## src/rtl/fft_stage_input_sel.sv

```systemverilog
// Stage-input selector: stage 0 of a frame draws beats from the scrambler, later stages from the data buffer.
// Latency: one cycle from an accepted input beat to out_valid; one beat per cycle when downstream is ready.
// Backpressure: a held output slot (out_valid & !out_ready) drops both input readies; data stays frozen.
module fft_stage_input_sel #(
    parameter int LANES = 8,
    parameter int DW    = 56,
    parameter int NSTG  = 8,
    parameter int BEATS = 32,
    parameter int STW   = $clog2(NSTG),
    parameter int BW    = $clog2(BEATS)
) (
    input  logic                clk,
    input  logic                rst_n,
    input  logic                start,
    input  logic                scr_valid,
    input  logic [LANES*DW-1:0] scr_data,
    output logic                scr_ready,
    input  logic                db_valid,
    input  logic [LANES*DW-1:0] db_data,
    output logic                db_ready,
    output logic                out_valid,
    output logic [LANES*DW-1:0] out_data,
    input  logic                out_ready,
    output logic [STW-1:0]      stg_cnt,
    output logic                busy,
    output logic                frame_done
);

    typedef enum logic {IDLE, RUN} state_t;

    state_t        state;
    state_t        state_nxt;
    logic [BW-1:0] beat;
    logic          sel_scr;
    logic          slot_free;
    logic          accept;
    logic          last_beat;
    logic          last_stage;
    logic          frame_end;

    // Source choice is purely a function of the stage, so it can only move at a stage boundary.
    assign sel_scr    = (stg_cnt == '0);
    assign slot_free  = !out_valid || out_ready;
    assign accept     = (scr_valid && scr_ready) || (db_valid && db_ready);
    assign last_beat  = (beat == BW'(BEATS - 1));
    assign last_stage = (stg_cnt == STW'(NSTG - 1));
    assign frame_end  = accept && last_beat && last_stage;

    // State register.
    always_ff @(posedge clk or negedge rst_n) begin
        if (!rst_n) begin
            state <= IDLE;
        end else begin
            state <= state_nxt;
        end
    end

    // Next state: start only matters in IDLE; the frame ends on the final beat's acceptance.
    always_comb begin
        state_nxt = state;
        case (state)
            IDLE:    if (start)     state_nxt = RUN;
            RUN:     if (frame_end) state_nxt = IDLE;
            default:                state_nxt = IDLE;
        endcase
    end

    // FSM outputs: readies never look at the matching valid, avoiding a combinational loop upstream.
    always_comb begin
        busy      = (state == RUN);
        scr_ready = busy && sel_scr && slot_free;
        db_ready  = busy && !sel_scr && slot_free;
    end

    // Stage/beat sequencing with explicit wrap compares.
    always_ff @(posedge clk or negedge rst_n) begin
        if (!rst_n) begin
            stg_cnt <= '0;
            beat    <= '0;
        end else if (state == IDLE && start) begin
            stg_cnt <= '0;
            beat    <= '0;
        end else if (accept) begin
            if (last_beat) begin
                beat    <= '0;
                stg_cnt <= last_stage ? '0 : stg_cnt + STW'(1);
            end else begin
                beat    <= beat + BW'(1);
            end
        end
    end

    // Output slot: load on accept, drain when downstream takes it without a refill.
    always_ff @(posedge clk or negedge rst_n) begin
        if (!rst_n) begin
            out_valid <= 1'b0;
            out_data  <= '0;
        end else if (accept) begin
            out_valid <= 1'b1;
            out_data  <= sel_scr ? scr_data : db_data;
        end else if (out_ready) begin
            out_valid <= 1'b0;
        end
    end

    // Single-cycle end-of-frame pulse.
    always_ff @(posedge clk or negedge rst_n) begin
        if (!rst_n) begin
            frame_done <= 1'b0;
        end else begin
            frame_done <= frame_end;
        end
    end

endmodule

```

## config.mk

```make
export PLATFORM = ihp-sg13g2
export DESIGN_NAME = fft_stage_input_sel
export DESIGN_NICKNAME = d
export VERILOG_FILES = /design/src/rtl/fft_stage_input_sel.sv
export SDC_FILE = /design/constraint.sdc
export NUM_CORES = 1
export LEC_CHECK = 0
export ABC_CLOCK_PERIOD_IN_PS = 3950
export BUFFER_PORTS_ARGS = -buffer_cell sg13g2_buf_4
export CAP_MARGIN = 10
export CORE_AREA = 18 18 446 449
export CTS_CLUSTER_SIZE = 6
export DETAILED_ROUTE_END_ITERATION = 7
export DIE_AREA = 0 0 464 467
export SLEW_MARGIN = 20
export SYNTH_ARGS = -nofsm -noshare
export SYNTH_HDL_FRONTEND = slang
export SYNTH_SLANG_ARGS = --single-unit
```

## constraint.sdc

```tcl
create_clock -name clk -period 3.95 [get_ports clk]
set_input_delay 0.9875 -clock clk [delete_from_list [all_inputs] [get_ports clk]]
set_output_delay 0.9875 -clock clk [all_outputs]
set_load 0.01 [all_outputs]
```

==> results of run 1 <==
report_power, final:
part	total, W	switching, W	internal [W]
Sequential	0.00838	0.000503	0.00788
Clock	0.00522	0.00164	0.00358
Combinational	0.00446	0.00171	0.00275
Total	0.0181	0.00385	0.0142
critical path, cell delays in order:
cell and delay [ps]:
buf_4 70, nand2b_1 70, nand2_1 250, nor2_1 370, buf_4 200
cell usage in the layout (no fill, tap or decap), drive strengths merged:
| master | synthesis | routed |
|---|---|---|
| nor2 | 4 | 4 |
| inv | 2 | 2 |
| nand3 | 4 | 4 |
| dfrbpq | 459 | 459 |
| and2 | 5 | 5 |
| nor2b | 2 | 2 |
| nand4 | 4 | 4 |
| mux2 | 897 | 897 |
| buf | 115 | 1687 |
| and3 | 1 | 1 |
| nor3 | 5 | 5 |
| nand2b | 5 | 5 |
| and4 | 1 | 1 |
| or3 | 6 | 6 |
| nand2 | 2 | 2 |
| o21ai | 9 | 9 |
| a21oi | 5 | 5 |
logic make-up (layout without fill, tap and decap cells):
family	Yosys count	count (layout)	synth area share (%)
mux	897	897	38.7
flops	459	459	53.4
buf+inv	117	1689	6.66
simple gates	39	39	0.914
compound gates	14	14	0.302
metal layers:
metal	up-vias	wire [um]
Metal5	-	172
Metal4	16	2030
Metal3	259	87000
Metal2	9044	89500
Metal1	9081	-
sequential cells by signal, summed over array words and instances, names as in the netlist:
signal	count
stg_cnt	3
beat	5
frame_done	1
out_data	448
out_valid	1
busy	1
final cells by class:
type	count	area share [%]
inverters	2	0.0167
multi-input cells	950	25.8
flip-flops and latches	459	34.5
clock buffers	98	6.79
repair buffers	1589	32.9
worst paths after layout:
path / slack (ps) / start / to / cells past startpoint
worst min-delay path: 320 / out_data[257] / out_data[257] / 1
max in group asynchronous: 2080 / rst_n / out_data[438] / 5
worst max-delay path: 1000 / out_ready / scr_ready / 5
worst max register to register: 1470 / stg_cnt[1] / out_data[250] / 9
worst min register to register: 320 / out_data[257] / out_data[257] / 1
min in group asynchronous: 900 / rst_n / out_data[260] / 1
per-stage QoR:
step | instance area, sq um | utilization [%] | hold WS [ps]
after global routing | 65200 | 35.7 | 322
after floorplan | 42100 | - | 315
final | 65200 | 35.7 | 316
after global placement | 60700 | 33.2 | 311
after detailed placement | 60700 | 33.2 | 312
after CTS | 65200 | 35.7 | 320
==> results.txt, run 1 <==
- Setup violations remaining at the end of the flow were counted as 0.
- TritonCTS clock tree: built
- Final standard cell count with taps included and fillers excluded: 3,098
- Row generation in the floorplan step produced about 110 rows.
* Num ports: between 1,000 and 1,500
* Avg Synthesized Cell Area: around 28 sq um
* Nets: ~4,000
* Overall Power: between 0.015 and 0.02 W
- The via count of the first global-routing pass was between 20,000 and 25,000.
- Taps Inserted: 0
* Largest vdd supply drop: approximately 6 mV
- Core Footprint: between 150,000 and 200,000 sq um
* Routed vias/inst: approximately 5.9
- Yosys attributes the largest share of cell area to dfrbpq_1 53%, mux2_1 39%, buf_16 5.0%.
* Clock Sinks: about 460
* Measured slew at the worst slew-check pin: between 500 and 600 ps
* Maximum fanout count along the critical path: 3
- The worst hold path belongs to the class register to register.
- After synthesis the netlist holds a flip-flop and latch count of about 460.
* DRC violations left: 0
- The H-tree was split into 4 levels.
- In the finished design, the share of the clock period the worst path needs comes to between 70% and 80%.
* Critical path data required time: approximately 3000 ps
- Vias after detailed routing: about 18,000
* Portion of synthesized cell area occupied by the leading cell type: a little over half
- Number of detailed-route iterations in the first pass: 4
- Clock buffer count from CTS: 94
- The repair_antennas step left the layout with diodes totalling 0.
- Clock slew at reported path FFs: approximately 20 ps
- The clock period could shrink to between 2000 and 3000 ps.
- In the global route stage, Metal2 resource usage came out at about 23%.
- From left edge to right edge, the die measures approximately 460 um.
- Pin count of the biggest net entering global routing: 17
- In the global route stage, Metal4 resource usage came out at less than 1%.
* Post-place setup slack: between 800 and 900 ps
- Static timing analysis puts the maximum clock frequency at 0.339 GHz.
- Across every metal layer, demand over resource in global routing totals between 10 and 15%.
- The first global-routing pass estimated about 230 mm of wire.
- Post-Route Setup TNS: 0 ps
* Clock skew after layout: 19.2 ps
- The die is around 470 um tall.
* Number of cells upsized or downsized after cts: 0
- The mapped netlist covers between 40,000 and 50,000 sq um.
* Number of setup buffers added after CTS: 0
- Summed over all instances, the cell type with the most area after synthesis is dfrbpq_1.
- Synthesis instantiated 22 different standard cells from the library.
- Fraction of the yosys area taken by sequential cells: 53.4%
* Synthesized instance count: approximately 1,500
- Max Buffers Root-to-Sink: 3
- Setup CP Type: primary input to output port
- The cell sitting at the root of the clock tree is a buf_16.
* Number of pins exceeding their max-slew limit in the final report: 0
- Outcome: finished, violations left
- In the final layout, flip-flops and latches occupy about 22,000 sq um.
* Number of nets in the synthesized netlist: roughly 2,400
- At the end of routability-driven placement, the weighted congestion stood at 0.663.
- The first routing iteration left 1,075 violations.
- After clock tree synthesis, the flow added hold-fix buffers numbering 0.
* Setup repair after global routing missed its margin: no
- Starting density of the core: 23.0%
- The layer flagged by global routing as most heavily used is Metal2.
- The number of hold-slack violations in the final timing report was 0.
- The filler cells instantiated in the layout total 11,200.
- Across all setup checks in the final design, the least slack found is 1000 ps.
- Category of the worst setup path capture point: output port
* Hpwl dp: ~160 mm
- The final layout contains routed wiring with a total length of roughly 180 mm.
- Pins over their fanout limit: 1
- Number of placed instances, taps included: around 3,000
- Violated checks: max-fanout violations
- Total congestion overflow after global routing: 0
- Leading cell type by number of instances after synthesis: mux2_1
- Max-cap violations in this run came to 0.
- Layout Area Growth over Synthesis: 54.9%
- For this run, the number of Yosys warnings is 1.
* Pleak: around 8000 nW
* Relative slew slack: between 80% and 90%
* Kind of start point of the critical path: primary input
- WP data arrival: roughly 2000 ps
- The count of nets left with antenna violations once routing finished came out at 0.
* Multi-input gate area in the final layout: 16,800 sq um
* Ratio of total power to cell area: 277 nW/um^2
- Initial antenna violation count: 6
* DR WL/cell: 57.7 um
- The floorplan step defined a die boundary enclosing roughly 220,000 sq um.
- The post-route netlist has 47.4% of its cells at a drive strength greater than 1.
- In this run the tool buffered the top-level ports with around 1,400 buffer cells.
- Synth cell count leaders: 897 x mux2_1, 459 x dfrbpq_1, 46 x buf_16
* Insertion delay to the later sink of the worst-skew pair: 360 ps
- In the global route stage, Metal3 resource usage came out at 18.2%.
* Leading register cell type out of synthesis: dfrbpq_1
No activity file was read; power rests on OpenSTA's default activity.
==> run 2, diff against run 1 <==
--- a/config.mk
+++ b/config.mk
@@ -5,13 +5,14 @@
 export SDC_FILE = /design/constraint.sdc
 export NUM_CORES = 1
 export LEC_CHECK = 0
-export ABC_CLOCK_PERIOD_IN_PS = 3950
+export ABC_AREA = 1
+export ABC_CLOCK_PERIOD_IN_PS = 2700
 export BUFFER_PORTS_ARGS = -buffer_cell sg13g2_buf_4
 export CAP_MARGIN = 10
-export CORE_AREA = 18 18 446 449
+export CORE_AREA = 18 18 445 448
 export CTS_CLUSTER_SIZE = 6
 export DETAILED_ROUTE_END_ITERATION = 7
-export DIE_AREA = 0 0 464 467
+export DIE_AREA = 0 0 463 466
 export SLEW_MARGIN = 20
 export SYNTH_ARGS = -nofsm -noshare
 export SYNTH_HDL_FRONTEND = slang
==> constraint.sdc (replaced) <==
create_clock -name clk -period 2.7 [get_ports clk]
set_input_delay 0.675 -clock clk [delete_from_list [all_inputs] [get_ports clk]]
set_output_delay 0.675 -clock clk [all_outputs]
set_load 0.01 [all_outputs]
==> run 2 against run 1 <==
  * The run still ends with max-fanout violations unresolved
  * Clock skew down 12 ps
  * Global-route usage up 0.95 points
  * Clock-buffer cell count unchanged
  * Non-clock buffer count up 193
  * Critical endpoint unchanged
  * Combinational power up 8.1%
  * Power up 31%
  * Worst setup slack worse by 350 ps
  * Largest power group unchanged
  * Via count up 35%
  * Flip-flop and latch count unchanged
  * Critical path depth up 1
  * Hold slack worse by 31 ps
==> results.txt, run 2 <==
* Via count of the first global-routing pass: approximately 25,000
- Nets: approximately 5,100
- In the post-synthesis netlist, the cell with the most instances is dfrbpq_1.
- Based on the critical path, the design can be clocked at up to approximately 0.49 GHz.
- Clock Sinks: 459
- More flip-flops sit in one register than any other, and that register is out_data.
- DRC violations left: 0
- In this run the tool buffered the top-level ports with about 1,400 buffer cells.
- The max-fanout violation count is 1.
- Post-route fraction of the period consumed by the critical path: about three quarters
- The library cells used most frequently in the layout, excluding fill and tap cells, are 1,362 x buf_4, 459 x dfrbpq_1, 453 x nor2_1.
- After synthesis the netlist holds a flip-flop and latch count of approximately 460.
- The first detailed-routing pass ran for 7 iterations.
- Vias after detailed routing: approximately 25,000
- Startpoint of the most critical register-to-register path: stg_cnt[0]
- The flow ran to the end, but the final reports show violations.
- In the final layout, the registers with the most flip-flops are out_data (448), beat (5), stg_cnt (3).
- Num ports: about 1,400
- For the worst-skew pair, the clock arrives at the later sink with an insertion delay of 340 ps.
- Dividing the detail-routed via count by the number of cells gives ~6.
* Hold violation total from the final report: 0
* Root Driver: buf_16
* Layout Area Growth over Synthesis: 58.8%
- Tracing the worst setup path back leads to its startpoint at out_ready.
- At the worst endpoint, the arrival time is roughly 1400 ps.
* Violated checks: max-fanout violations
- In this run the number of cells on the critical path is 6.
- Post-Route Setup TNS: 0 ps
- Category of the worst setup path capture point: output port
* Number of cells upsized or downsized after cts: 0
- Routability-driven placement finished with a final weighted congestion of between 0.6 and 0.7.
* Clock skew after layout: just under 7 ps
* Post-layout min period: just over 2000 ps
- The design received a total of 0 well taps at floorplan.
- After floorplanning, the core was divided into roughly 110 placement rows.
* Synth area leader: dfrbpq_1
* Quantity of hold-fixing buffers added after cts: 0
- Across the VDD grid, the largest voltage drop is 12.2 mV.
- Fraction of layout instances using a drive strength above 1: approximately two fifths
* Number of violations of the max-capacitance limit: 0
- Buffers & Inverters on Critical Path: 4
- Clock H-tree levels: 4
- For this run, the number of Yosys warnings is 1.
- For this design, the slowest cell found on the critical path is nor2_1.
- Fraction of the yosys area taken by sequential cells: around 54%
* Worst reg2reg setup slack: 800 ps
- After global routing the overflow that remains totals 0.
- All-layer global routing usage: approximately 11%
- In this run the biggest area consumer among cell types represents between 50% and 60% of the synthesized area.
- TritonCTS built the clock tree.
- Synthesis handed over a netlist of around 2,500 instances.
* Synth cell count leaders: 459 x dfrbpq_1, 453 x nor2_1, 450 x nand2b_1, 450 x o21ai_1, 352 x a21oi_1
- Hpwl dp: between 150 and 200 mm
* Leading register cell type out of synthesis: dfrbpq_1
- The initial utilization of the core area, before any placement, comes to roughly 23%.
- For this block, the routed nets add up to 193 mm of wire.
* Count of antenna-violating nets left after detailed routing: 0
* Class of the tightest hold or removal check: register to register
- Pin count of the biggest net entering global routing: 17
- Clock buffer count from CTS: 94
- Initial antenna violation count: 3
* Avg Synthesized Cell Area: between 15 and 20 sq um
- The first routing iteration left approximately 1,600 violations.
- Vert. Die Dim: ~470 um
- Number of nets in the synthesized netlist: 3,419
- The count of final max-slew check failures is 0.
- Measured in cells, the most critical reg-to-reg path has a length of 11.
* Relative slew slack: between 80% and 90%
- The die covers between 200,000 and 250,000 sq um.
* Setup CP Type: primary input to output port
- Die Wd: between 400 and 500 um
- On the critical path the largest part of the delay comes from buffers and inverters.
* DR WL/cell: 46.1 um
- Critical path data required time: around 2000 ps
- Worst path max stage delay: 190 ps
- Count of different cell masters after synthesis: 21
* Final hold slack: 285 ps
- After layout, the design draws a total of roughly 0.024 W.
* Core Footprint: between 150,000 and 200,000 sq um
- Dividing total power by cell area gives a power density of 355 nW/um^2.
* Setup repair after global routing missed its margin: no
- The critical path goes through buf_4 -> inv_1 -> a21oi_1 -> inv_1 -> nor2_1 -> buf_4.
- Pleak: slightly below 8000 nW
- Worst r2r dst: out_data[250]
- The clock passes through at most 3 buffers.
- The library cell used most frequently in the layout, excluding fill and tap cells, is buf_4.
- End of the critical path: scr_ready
- The register with the most flip-flops in the layout has 448 of them.
* Kind of start point of the critical path: primary input
- The repair_antennas step left the layout with diodes totalling 0.
- Post-synthesis cell area: ~42,000 sq um
- Endpoints failing setup: 0
* Measured slew at the worst slew-check pin: between 200 and 300 ps
- Most area-consuming cells after synthesis: dfrbpq_1 54%, nand2b_1 9.7%, o21ai_1 9.7%
* Wire length of the first global-routing pass: between 200 and 300 mm
* Maximum fanout count along the critical path: 3
- Area of all placed cells without fillers: about 67,000 sq um
* Number of setup buffers added after CTS: 0
- Post-detailed-placement cell area: approximately 62,000 sq um
- After clock tree synthesis, the clock-pin slew on the worst setup and hold paths is about 20 ps.
[run 2: changes by cell type after synthesis, sizes merged, moves of 2 or more]
cell,before,now
nand3,4,8
or3,6,0
o21ai,9,450
and2,5,0
nand4,4,2
nand2,2,18
nor3,5,3
buf,115,204
inv,2,12
a21oi,5,452
nor2,4,456
nand2b,5,450
mux2,897,0
[run 2: kinds of logic after synthesis]
logic type / count (synthesis) / synth area share [%]
compound gates: 903 / 20.9
buf+inv: 216 / 7.09
flops: 459 / 53.7
simple gates: 939 / 18.4
[run 2: area by class of cell]
class                   instances  area [sq um]
fillers                     11600        116000
repair buffers               1782         23100
flip-flops and latches        459         22500
multi-input cells            1842         16400
clock buffers                  98          4420
inverters                      12          65.3
[run 2: power breakdown]
group	internal [W]	switching [W]
clock network	0.00523	0.00242
registers	0.0106	0.000541
logic	0.00257	0.00225
total	0.0184	0.00522
[run 2: per-layer routing]
layer / vias to the layer above / routed length, um / GRT usage, % / part of all wire, %
Metal4: 6 / 5290 / 0.242 / 2.7
Metal3: 609 / 91000 / 19.1 / 47
Metal5: - / 36 / 0 / 0.019
Metal1: 12200 / - / - / -
Metal2: 12100 / 97200 / 26.1 / 50
[run 2: worst reg2reg max path: stages (launching register included)]
cell,delay [ps]
dfrbpq_1,250
nor2_2,70
nand2_2,100
buf_8,140
buf_1,210
buf_1,220
buf_1,160
buf_1,160
buf_1,170
nand2b_1,130
o21ai_1,80
a21oi_2,80
[run 2: per-stage QoR]
step | setup WS [ps] | util (%) | std cells
5_1_grt | 480 | 36.5 | 4193
2_1_floorplan | 1080 | - | 2517
3_3_place_gp | 533 | 34.1 | 4094
3_5_place_dp | 369 | 34.1 | 4095
4_1_cts | 581 | 36.5 | 4193
6_report | 645 | 36.5 | 4193
[run 2: worst min path at each step]
stage | startpoint | endpoint | cells past startpoint
floorplan | beat[3] | beat[3] | 2
global placement | beat[3] | beat[3] | 2
detailed placement | beat[3] | beat[3] | 2
CTS | beat[3] | beat[3] | 2
global route | beat[3] | beat[3] | 2
finish | beat[3] | beat[3] | 2
==> run 3, diff against run 2 <==
--- a/config.mk
+++ b/config.mk
@@ -6,7 +6,7 @@
 export NUM_CORES = 1
 export LEC_CHECK = 0
 export ABC_AREA = 1
-export ABC_CLOCK_PERIOD_IN_PS = 2700
+export ABC_CLOCK_PERIOD_IN_PS = 1700
 export BUFFER_PORTS_ARGS = -buffer_cell sg13g2_buf_4
 export CAP_MARGIN = 10
 export CORE_AREA = 18 18 445 448
==> constraint.sdc (replaced) <==
create_clock -name clk -period 1.7 [get_ports clk]
set_input_delay 0.425 -clock clk [delete_from_list [all_inputs] [get_ports clk]]
set_output_delay 0.425 -clock clk [all_outputs]
set_load 0.01 [all_outputs]
==> run 3 against run 2 <==
  * Clock skew rose by 3.1 ps
  * Largest power group unchanged
  * The run still ends with max-fanout violations unresolved
  * Routed wire length increased by 0.10%
  * Sequential power up 58%
  * Cell count up 2.0%
  * Power grew 60%
  * Critical endpoint is now out_data[352]
  * Hold slack gained 6.0 ps
  * Flip-flop and latch count did not move
  * Clock-buffer cell count unchanged
==> results.txt, run 3 (synthesis results as in run 2) <==
- Area of the die: 216,000 sq um
- Dividing total power by cell area gives a power density of 556 nW/um^2.
- For this block, the initial DRC count from the detailed router was ~1,700.
* All-layer global routing usage: 11.2%
* Starting density of the core: between 20% and 30%
- The cell sitting at the root of the clock tree is a buf_16.
- The HPWL after detailed placement is 172 mm.
- The region available for standard cell placement spans approximately 180,000 sq um.
* Class of the tightest hold or removal check: register to register
* Post-layout min period: between 1500 and 2000 ps
- Maximum fanout count along the critical path: 8
- Setup repair after global routing left no endpoint under its margin.
- Relative slew slack: 90.0%
* Wire length of the first global-routing pass: 254 mm
- WP data arrival: between 1500 and 2000 ps
- Clock-pin slew was measured on the worst setup and hold paths at 20 ps.
- The worst setup path is captured at a register.
* Flip-flop count of the largest register after layout: 448
- Most common cell after layout, fill and taps aside: buf_4
- Entering global routing, the biggest net connects 17 pins.
- The congestion estimate from routability-driven global placement came to about 0.66.
- The H-tree generated during clock tree synthesis spans 4 levels.
* Outcome: finished, violations left
- Summing all placed instances gives a cell area of approximately 64,000 sq um.
* Insertion delay to the later sink of the worst-skew pair: about 350 ps
- Kind of start point of the critical path: register
- Summing all non-filler instances in the final layout gives an area of ~68,000 sq um.
- Compared with the post-synthesis result, the final layout area differs by 62.6%.
- The number of hold-slack violations in the final timing report is 0.
- Adding up every negative setup slack in the final design gives 0 ps.
- Reg with most FFs: out_data
- Measured slew at the worst slew-check pin: 250 ps
- The post-route netlist has around two fifths of its cells at a drive strength greater than 1.
- Global routing Metal2 resource utilization: between 20% and 30%
- Ordered list of cells on the worst path: nor3_2 -> buf_8 -> nand3_1 -> nand2_2 -> buf_8 -> buf_8 -> buf_2 -> buf_2 -> buf_1 -> nor2_1 -> a21oi_1
* Final standard cell count with taps included and fillers excluded: about 4,300
- Metal2 is the most crowded layer.
- Initial antenna violation count: 3
* Endpoints failing setup: 0
- IR analysis of the VDD net gives a maximum drop of about 37 mV.
- After detailed routing, the total wire length is slightly below 200 mm.
* Achievable Freq: a little over 0.6 GHz
* Count of antenna-violating nets left after detailed routing: 0
- The final layout contains a little over 5,000 nets.
- After detailed routing, the average wire length per cell comes to roughly 45 um.
- Global routing Metal4 resource utilization: less than 1%
- Taps Inserted: 0
- Max Buffers Root-to-Sink: 3
- Top library cells by usage in the layout, fill and taps aside: 1,373 x buf_4, 457 x dfrbpq_1, 453 x nor2_1
* Total congestion overflow after global routing: 0
- STA puts the critical path data required time at approximately 1900 ps.
- Highest-delay cell along the critical path: dfrbpq_1
- Row generation in the floorplan step produced ~110 rows.
- The count of final max-slew check failures is 0.
* Die Wd: between 400 and 500 um
- Post-route fraction of the period consumed by the critical path: a little over nine tenths
* # port buffers: 1,357
- The via count of the first global-routing pass was 25,900.
- Clock Sinks: approximately 460
* Antenna diodes: 0
* Violated checks: max-fanout violations
* Number of detailed-route iterations in the first pass: 5
- The worst setup path is of the register to register kind.
- Cell seen most often among critical-path stages: buf_8
* Number of violations of the max-capacitance limit: 0
- Across all layers, the routed design uses approximately 25,000 vias.
- Hold repair after CTS inserted 0 buffers.
* Worst path max stage delay: between 200 and 250 ps
* DRC violations left: 0
* Vert. Die Dim: about 470 um
- The largest registers in the layout are out_data (448), beat (5), stg_cnt (3).
- For this design the static power due to leakage is ~7800 nW.
- Global routing used around a fifth of the available Metal3 tracks.
* TritonCTS clock tree: built
- Num ports: 1,358
- Clock skew after layout: ~10 ps
- The design draws between 0.03 and 0.04 W.
- Number of placed instances, taps included: around 4,200
- Using the TritonRoute via totals, the vias-per-cell ratio works out to 5.90.
- The max-fanout violation count came to 1.
* Clock buffer count from CTS: 94
run 3: cell count changes in the layout (fill, tap and decap cells not counted):
cell,previous run,this run
buf_8,14,55
buf_4,1362,1373
inv_2,0,1
buf_16,98,100
buf_1,376,335
inv_1,12,11
a21oi_1,352,351
dfrbpq_1,459,457
buf_2,30,100
dfrbpq_2,0,2
a21oi_2,100,101
run 3: worst paths after layout:
path | from | to | slack [ps] | cells after the start
setup / recovery | stg_cnt[2] | out_data[352] | 90 | 11
hold / removal | beat[1] | beat[1] | 290 | 2
setup reg to reg | stg_cnt[2] | out_data[352] | 90 | 11
hold reg to reg | beat[1] | beat[1] | 290 | 2
max in group asynchronous | rst_n | out_data[370] | 720 | 5
min in group asynchronous | rst_n | out_data[362] | 440 | 2
run 3: worst max-delay path, delay by kind of cell, from the launching register on:
family,cells,cell delay (ps)
buf+inv,6,800
simple gates,4,350
flops,1,230
compound gates,1,80
run 3: layer usage:
layer / vias up / wire length (um)
Metal1: 12300 / -
Metal2: 12200 / 94900
Metal3: 673 / 91500
Metal4: 18 / 6840
Metal5: - / 377
run 3: layout make-up:
type / count / area, sq um
Fill cell: 11400 / 114000
Sequential cell: 459 / 22500
Clock buffer: 98 / 4420
Inverter: 12 / 67.1
Timing Repair Buffer: 1865 / 24700
Multi-Input combinational cell: 1842 / 16400
run 3: through the flow:
stage,worst slack (ps),util (%),hold slack [ps]
global placement,32.1,34.8,271
finish,90.8,37.4,291
floorplan,416,-,262
global route,11.0,37.4,200
detailed placement,-340,34.9,285
CTS,1.10,37.3,195
run 3: report_power, final:
group	internal [W]	switching (W)
Combinational	0.00433	0.00361
Clock	0.00831	0.00385
Sequential	0.0169	0.000862
Total	0.0295	0.00832
run 3: what timing repair did:
action                                  in CTS  in global routing
pin swaps                                    2                  2
endpoints found under the setup margin      28                133
resized for setup                            5                 23
setup buffers                                2                  0
cloned                                       0                  0
